File: src/rtl/driver_pkg.sv
// driver_pkg: command table and link constants shared by the LED-driver
// controller and its receive-side emulator.
//   WORD_WIDTH          bits per SIN word (config or GS)
//   GS_WORDS            GS words per segment (8 WRTGS + 1 LATGS)
//   SEG_GCLKS           GCLK pulses per display segment
//   BLANK_GCLKS         GCLK pulses of blanking per segment
//   NO_LAT..FCWRTEN     LAT command codes (SCLK rises seen while LAT is high)
//   drv_state_e         receive-side command FSM states
package driver_pkg;

  localparam int unsigned WORD_WIDTH  = 48;
  localparam int unsigned GS_WORDS    = 9;
  localparam int unsigned SEG_GCLKS   = 512;
  localparam int unsigned BLANK_GCLKS = 72;

  localparam logic [4:0] NO_LAT  = 5'd0;
  localparam logic [4:0] WRTGS   = 5'd1;
  localparam logic [4:0] LATGS   = 5'd3;
  localparam logic [4:0] WRTFC   = 5'd5;
  localparam logic [4:0] FCWRTEN = 5'd15;

  localparam logic [4:0] LAT_CNT_MAX = 5'd31;

  typedef enum logic [1:0] {
    StIdle,
    StCount,
    StDecode
  } drv_state_e;

  // Saturating increment of the LAT edge counter.
  function automatic logic [4:0] lat_cnt_inc(input logic [4:0] cnt);
    return (cnt == LAT_CNT_MAX) ? cnt : cnt + 5'd1;
  endfunction

endpackage

File: src/rtl/pin_sync_edge.sv
// pin_sync_edge: 2-FF synchronizer plus rise/fall detection for one pin.
//   i_clk   sampling clock
//   i_rst   synchronous reset, active-high; clears all sync state to 0
//   i_pin   asynchronous pin input
//   o_sync  synchronized pin level
//   o_rise  one-cycle pulse when the synced level goes 0 -> 1
//   o_fall  one-cycle pulse when the synced level goes 1 -> 0
module pin_sync_edge (
  input  logic i_clk,
  input  logic i_rst,
  input  logic i_pin,
  output logic o_sync,
  output logic o_rise,
  output logic o_fall
);

  logic r_meta;
  logic r_sync;
  logic r_prev;

  always_ff @(posedge i_clk) begin
    if (i_rst) begin
      r_meta <= 1'b0;
      r_sync <= 1'b0;
      r_prev <= 1'b0;
    end else begin
      r_meta <= i_pin;
      r_sync <= r_meta;
      r_prev <= r_sync;
    end
  end

  assign o_sync = r_sync;
  assign o_rise = r_sync & ~r_prev;
  assign o_fall = ~r_sync & r_prev;

endmodule

File: src/rtl/driver_emulator.sv
// driver_emulator: receive side of the SCLK/GCLK/LAT/SIN LED-driver link for
// one SIN lane. Oversamples the pins on clk_hse, decodes LAT commands by the
// number of SCLK rises seen while LAT is high, holds the config latch and the
// double-buffered GS banks, and counts GCLK pulses per segment.
//   clk_hse         sampling clock (>= 4x SCLK/GCLK)
//   rst             synchronous reset, active-high
//   driver_sclk/gclk/lat/sin  controller pins
//   gs_rd_addr      bank-2 read address
//   gs_rd_dat       bank-2 word, registered, 1-cycle latency; 0 when out of range
//   gs_frame_valid  pulse when LATGS completes
//   conf_dat        last config word accepted by WRTFC
//   conf_valid      pulse when conf_dat updates
//   gclk_count      GCLK rises counted in the previous segment
//   last_cmd        LAT edge count of the most recent command
//   cmd_error       sticky error flag, cleared only by rst
module driver_emulator #(
  parameter int unsigned WORD_WIDTH     = driver_pkg::WORD_WIDTH,
  parameter int unsigned GS_WORDS       = driver_pkg::GS_WORDS,
  parameter int unsigned ADDR_WIDTH     = 4,
  parameter int unsigned GCLK_CNT_WIDTH = 11
) (
  input  logic                      clk_hse,
  input  logic                      rst,
  input  logic                      driver_sclk,
  input  logic                      driver_gclk,
  input  logic                      driver_lat,
  input  logic                      driver_sin,
  input  logic [ADDR_WIDTH-1:0]     gs_rd_addr,
  output logic [WORD_WIDTH-1:0]     gs_rd_dat,
  output logic                      gs_frame_valid,
  output logic [WORD_WIDTH-1:0]     conf_dat,
  output logic                      conf_valid,
  output logic [GCLK_CNT_WIDTH-1:0] gclk_count,
  output logic [4:0]                last_cmd,
  output logic                      cmd_error
);

  import driver_pkg::*;

  localparam logic [ADDR_WIDTH-1:0] LastPtr = ADDR_WIDTH'(GS_WORDS - 1);

  logic w_sclk_sync, w_sclk_rise, w_sclk_fall;
  logic w_gclk_sync, w_gclk_rise, w_gclk_fall;
  logic w_lat_sync, w_lat_rise, w_lat_fall;
  logic w_sin_sync, w_sin_rise, w_sin_fall;
  logic w_unused;

  pin_sync_edge u_sync_sclk (
    .i_clk  (clk_hse),
    .i_rst  (rst),
    .i_pin  (driver_sclk),
    .o_sync (w_sclk_sync),
    .o_rise (w_sclk_rise),
    .o_fall (w_sclk_fall)
  );

  pin_sync_edge u_sync_gclk (
    .i_clk  (clk_hse),
    .i_rst  (rst),
    .i_pin  (driver_gclk),
    .o_sync (w_gclk_sync),
    .o_rise (w_gclk_rise),
    .o_fall (w_gclk_fall)
  );

  pin_sync_edge u_sync_lat (
    .i_clk  (clk_hse),
    .i_rst  (rst),
    .i_pin  (driver_lat),
    .o_sync (w_lat_sync),
    .o_rise (w_lat_rise),
    .o_fall (w_lat_fall)
  );

  pin_sync_edge u_sync_sin (
    .i_clk  (clk_hse),
    .i_rst  (rst),
    .i_pin  (driver_sin),
    .o_sync (w_sin_sync),
    .o_rise (w_sin_rise),
    .o_fall (w_sin_fall)
  );

  assign w_unused = ^{w_sclk_sync, w_sclk_fall, w_gclk_sync, w_gclk_fall, w_sin_rise, w_sin_fall};

  drv_state_e                r_state;
  logic [WORD_WIDTH-1:0]     r_shift;
  logic [WORD_WIDTH-1:0]     r_bank1 [GS_WORDS];
  logic [WORD_WIDTH-1:0]     r_bank2 [GS_WORDS];
  logic [ADDR_WIDTH-1:0]     r_wr_ptr;
  logic [4:0]                r_lat_cnt;
  logic [4:0]                r_cmd;
  logic                      r_fc_en;
  logic [GCLK_CNT_WIDTH-1:0] r_gclk_cnt;

  logic [WORD_WIDTH-1:0]     r_gs_rd_dat;
  logic                      r_gs_frame_valid;
  logic [WORD_WIDTH-1:0]     r_conf_dat;
  logic                      r_conf_valid;
  logic [GCLK_CNT_WIDTH-1:0] r_gclk_count;
  logic [4:0]                r_last_cmd;
  logic                      r_cmd_error;

  // SIN shift register, MSB first. Shifts on every synced SCLK rise, including
  // one coincident with the LAT fall.
  always_ff @(posedge clk_hse) begin
    if (rst) begin
      r_shift <= '0;
    end else if (w_sclk_rise) begin
      r_shift <= {r_shift[WORD_WIDTH-2:0], w_sin_sync};
    end
  end

  // Command FSM with registered decode outputs, bank storage and GCLK counter.
  always_ff @(posedge clk_hse) begin
    if (rst) begin
      r_state          <= StIdle;
      r_wr_ptr         <= '0;
      r_lat_cnt        <= '0;
      r_cmd            <= '0;
      r_fc_en          <= 1'b0;
      r_gclk_cnt       <= '0;
      r_gs_frame_valid <= 1'b0;
      r_conf_dat       <= '0;
      r_conf_valid     <= 1'b0;
      r_gclk_count     <= '0;
      r_last_cmd       <= '0;
      r_cmd_error      <= 1'b0;
      for (int unsigned i = 0; i < GS_WORDS; i++) begin
        r_bank1[i] <= '0;
        r_bank2[i] <= '0;
      end
    end else begin
      r_gs_frame_valid <= 1'b0;
      r_conf_valid     <= 1'b0;

      if (w_gclk_rise && (r_gclk_cnt != '1)) begin
        r_gclk_cnt <= r_gclk_cnt + 1'b1;
      end

      // A LAT fall sample has synced LAT low, so a coincident SCLK rise is not counted.
      if (w_sclk_rise && w_lat_sync) begin
        r_lat_cnt <= lat_cnt_inc(r_lat_cnt);
      end

      unique case (r_state)
        StIdle: begin
          if (w_lat_rise) begin
            r_state <= StCount;
          end
        end
        StCount: begin
          if (w_lat_fall) begin
            r_state   <= StDecode;
            r_cmd     <= r_lat_cnt;
            r_lat_cnt <= '0;
          end
        end
        StDecode: begin
          r_state    <= StIdle;
          r_last_cmd <= r_cmd;
          case (r_cmd)
            WRTGS: begin
              // The last slot is reserved for the LATGS word.
              if (r_wr_ptr == LastPtr) begin
                r_cmd_error <= 1'b1;
              end else begin
                r_bank1[r_wr_ptr] <= r_shift;
                r_wr_ptr          <= r_wr_ptr + 1'b1;
              end
            end
            LATGS: begin
              r_bank1[r_wr_ptr] <= r_shift;
              // Bank 2 takes bank 1 with the incoming word bypassed in.
              for (int unsigned i = 0; i < GS_WORDS; i++) begin
                r_bank2[i] <= (ADDR_WIDTH'(i) == r_wr_ptr) ? r_shift : r_bank1[i];
              end
              r_wr_ptr         <= '0;
              r_gs_frame_valid <= 1'b1;
              r_gclk_count     <= r_gclk_cnt;
              // A GCLK rise in the decode cycle belongs to the new segment.
              r_gclk_cnt       <= {{(GCLK_CNT_WIDTH-1){1'b0}}, w_gclk_rise};
            end
            FCWRTEN: begin
              r_fc_en <= 1'b1;
            end
            WRTFC: begin
              if (r_fc_en) begin
                r_conf_dat   <= r_shift;
                r_conf_valid <= 1'b1;
                r_fc_en      <= 1'b0;
              end else begin
                r_cmd_error <= 1'b1;
              end
            end
            NO_LAT: begin
              r_cmd_error <= 1'b1;
            end
            default: begin
              r_cmd_error <= 1'b1;
            end
          endcase
        end
        default: begin
          r_state <= StIdle;
        end
      endcase
    end
  end

  always_ff @(posedge clk_hse) begin
    if (rst) begin
      r_gs_rd_dat <= '0;
    end else if (gs_rd_addr <= LastPtr) begin
      r_gs_rd_dat <= r_bank2[gs_rd_addr];
    end else begin
      r_gs_rd_dat <= '0;
    end
  end

  assign gs_rd_dat      = r_gs_rd_dat;
  assign gs_frame_valid = r_gs_frame_valid;
  assign conf_dat       = r_conf_dat;
  assign conf_valid     = r_conf_valid;
  assign gclk_count     = r_gclk_count;
  assign last_cmd       = r_last_cmd;
  assign cmd_error      = r_cmd_error;

endmodule

File: config.mk
export PLATFORM = asap7
export DESIGN_NAME = driver_emulator
export DESIGN_NICKNAME = d
export VERILOG_FILES = /design/src/rtl/driver_pkg.sv /design/src/rtl/pin_sync_edge.sv /design/src/rtl/driver_emulator.sv
export SDC_FILE = /design/constraint.sdc
export NUM_CORES = 2
export LEC_CHECK = 0
export ABC_CLOCK_PERIOD_IN_PS = 392
export CAP_MARGIN = 0
export CORE_AREA = 1.5 1.5 33 64.5
export CORNER = TC
export CTS_CLUSTER_DIAMETER = 5
export DETAILED_ROUTE_END_ITERATION = 12
export DIE_AREA = 0 0 34.5 66
export DONT_BUFFER_PORTS = 1
export MAX_ROUTING_LAYER = M5
export PLACE_DENSITY = 0.55
export SYNTH_ARGS = -nofsm -noshare
export SYNTH_HDL_FRONTEND = slang
export SYNTH_SLANG_ARGS = --single-unit
File: constraint.sdc
# times in ps, capacitances in fF
create_clock -name clk_hse -period 392 [get_ports clk_hse]
set_input_delay 78.4 -clock clk_hse [delete_from_list [all_inputs] [get_ports clk_hse]]
set_output_delay 78.4 -clock clk_hse [all_outputs]
set_load 3 [all_outputs]
==> results.toml <==
[run_status]
status = "finished, violations left"
violations = "setup timing"

[floorplanning]
pin_count = 125
start_util_pct = 34.9
rows = 232
die_w_um = 34.5
core_um2 = 1970
dieArea_um2 = 2280
fp.dieH_um = 66

[final_layout]
ff_latch_area_um2 = 311
final_cells = 5325
final_nets = 4661
diodes = 0
fill_cells = 8909
multi_input_area_um2 = 307
areaGrowthSynthToFinish_pct = 10.2
drive_gt1_share_pct = 19.9

[clock_network]
cts_sinks = 1066
cts_buffers = 107
cts_max_level = 3
clkTransAtPathRegs_ps = 14
clk_latency_ps = 109
cts_tree = "built"
cts.path.max_buffers = 3
cts-root-buf = "BUFx16f"

[placement]
place_congestion = 0.626
post-dp-hpwl_um = 12600
port_buffers = 0
dp_cells = 5105

[global_route]
busiest_layer = "M3"
grtUsagem4_pct = 1.88
grt_usage_pct = 13.7
grt_max_degree = 160
use_m2_pct = 21.0
m3_usage_pct = 25.5
grt_overflow = 0
grt_pass1_wl_um = 28600
grt_pass1_vias = 41600

[worst_setup_path]
reg2reg_from = "r_cmd[3]"
critPathCapture = "r_bank2[1][37]"
crit_start = "r_cmd[3]"
worstPathRequired_ps = 483
critical_path_class = "reg -> reg"
worst_r2r_endpoint = "r_bank2[1][37]"
cp.arrival_ps = 522
r2r_cells = 6
critPathMaxFanout = 81
r2r_slack_ps = -40
end_kind = "register"
startpoint_type = "register"

[synth]
ys_top_cells_by_area = "DFFHQNx1 45%, OAI22x1 12%, NAND2x1 7.7%, AO32x1 5.0%, BUFx2 4.7%"
yosys_warnings = 8
ys_ff_latch = 1066
syn_inst = 4830
ys_top_cells_by_count = "1066 x DFFHQNx1, 605 x NAND2x1, 579 x OAI22x1"
synth.distinct_cells = 36
ys.flop_type = "DFFHQNx1"
syn_avg_cell_area_um2 = 0.142
synth_fp_nets = 4840
synth-async-reset-ratio_pct = 0
synth_top_area_share_pct = 45.2
synth_area_leader_cell = "DFFHQNx1"
yosysMostFrequentCell = "DFFHQNx1"
synth_area_um2 = 687
ys_seq_area_share_pct = 45.2

[sta]
fin_skew_ps = 14.9
finalCritPeriodShare_pct = 110
rsz0062_at_grt = "yes"
setup-violations-final = 51
period_needed_ps = 432
clock.fmax_mhz = 2320
drv_slew = 0
slew_headroom_pct = 2.36
worst_slew_pin_slew_ps = 312
setup_ws_ps = -39.8
hold_viol_final = 0
fin_setup_tns_ps = -1251

[route]
vias = 46800
viasPerCell = 8.79
route.detailed.drc = 0
wl_m4_um = 1450
post_drt_wl_per_cell_um = 3.89
dr.pass1.iters = 4
wirelength_m2_um = 7040
ant_nets = 0
drtIter0Drc = 1037
wl_m3_um = 11700
wl_um = 20700

[run]
max-cap-violations = 0

[pwr]
irDropWorstVdd_v = 0.00676
power_density_nw_per_um2 = 11500
p_leak_nw = 690

[worst_hold_path]
hold_class = "in -> reg"
==> repair_timing <==
| action | in CTS | in global routing |
|---|---|---|
| endpoints found under the hold margin | 11 | 6 |
| endpoints found under the setup margin | 0 | 41 |
| resized for setup | 0 | 1 |
| setup buffers | 0 | 1 |
| hold buffers | 15 | 1 |
==> area by class of cell <==
class	count	area share [%]
sequential	1066	41.1
multi-input combinational	2690	40.5
clock buffer	143	7.38
timing repair buffer	252	3.94
inverter	534	3.12
tap	581	2.24
clock inverter	59	1.78
==> critical path: stages, from the launching register on <==
cell and delay, ps:
DFFHQNx1 60, NAND2x1 16, OR5x1 57, BUFx3 34
OA21x2 44, BUFx10 35, AO32x1 76
==> report_power, final <==
part / switching, W / internal, W
clock network: 0.00166 / 0.00334
registers: 0.0000351 / 0.00327
logic: 0.000266 / 0.000162
==> state kept, by name (all words and copies together), names as in the netlist, 2 cells and up <==
name        cells
r_bank1       432
r_bank2       432
conf_dat       48
gs_rd_dat      48
r_shift        48
gclk_count     11
r_gclk_cnt     11
last_cmd        5
r_cmd           5
r_lat_cnt       5
r_wr_ptr        4
r_state         2
==> routing by layer <==
metal,vias up,share of wire [%]
M2,27400,34
M4,346,7.0
M7,-,0
M3,2427,56
M5,0,2.6
M6,0,0
M1,16600,-
==> cell families after synthesis <==
logic type,after synthesis,synth area share (%)
adders and majority gates,1,0.0191
DFF,1066,45.2
buffers and inverters,1074,10.2
and+or+nand+nor,1190,15.6
AOI/OAI and AO/OA,1499,29.0
==> cells in the final DEF (no fill, tap or decap), drive strengths merged, types with 50 or more instances in the layout <==
master	synthesis	layout
OAI22	579	579
INV	534	566
AND2	251	251
AOI211	50	50
AND5	51	51
AO32	292	292
AO21	340	340
NOR2	61	61
NAND2	605	605
AND3	67	67
BUF	540	395
OR3	65	65
OA211	71	71
AND4	55	55
DFFHQN	1066	1066
==> worst min path at each step <==
stage | startpoint | end | slack [ps] | cells after the start
2_1_floorplan | u_sync_gclk.r_meta | u_sync_gclk.o_sync | 49 | 1
3_3_place_gp | u_sync_sclk.r_meta | u_sync_sclk.o_sync | 46 | 1
3_5_place_dp | u_sync_sclk.r_meta | u_sync_sclk.o_sync | 45 | 1
4_1_cts | driver_gclk | u_sync_gclk.r_meta | 0.4 | 4
5_1_grt | rst | r_bank2[8][15] | 8 | 2
6_report | rst | r_bank2[8][18] | 17 | 2
==> through the flow <==
step | hold WS (ps) | util [%] | setup WS [ps] | power, W | cell area, um2
floorplan | 48.9 | - | 80.1 | 0.00375 | 687
global placement | 45.6 | 34.8 | -16.5 | 0.00381 | 686
detailed placement | 44.6 | 34.8 | -26.9 | 0.00382 | 686
CTS | 0.428 | 38.4 | 14.0 | 0.00876 | 757
global route | 7.94 | 38.4 | -1.08 | 0.00888 | 757
finish | 17.1 | 38.4 | -39.8 | 0.00873 | 757
(Power assumes the default switching activity.)
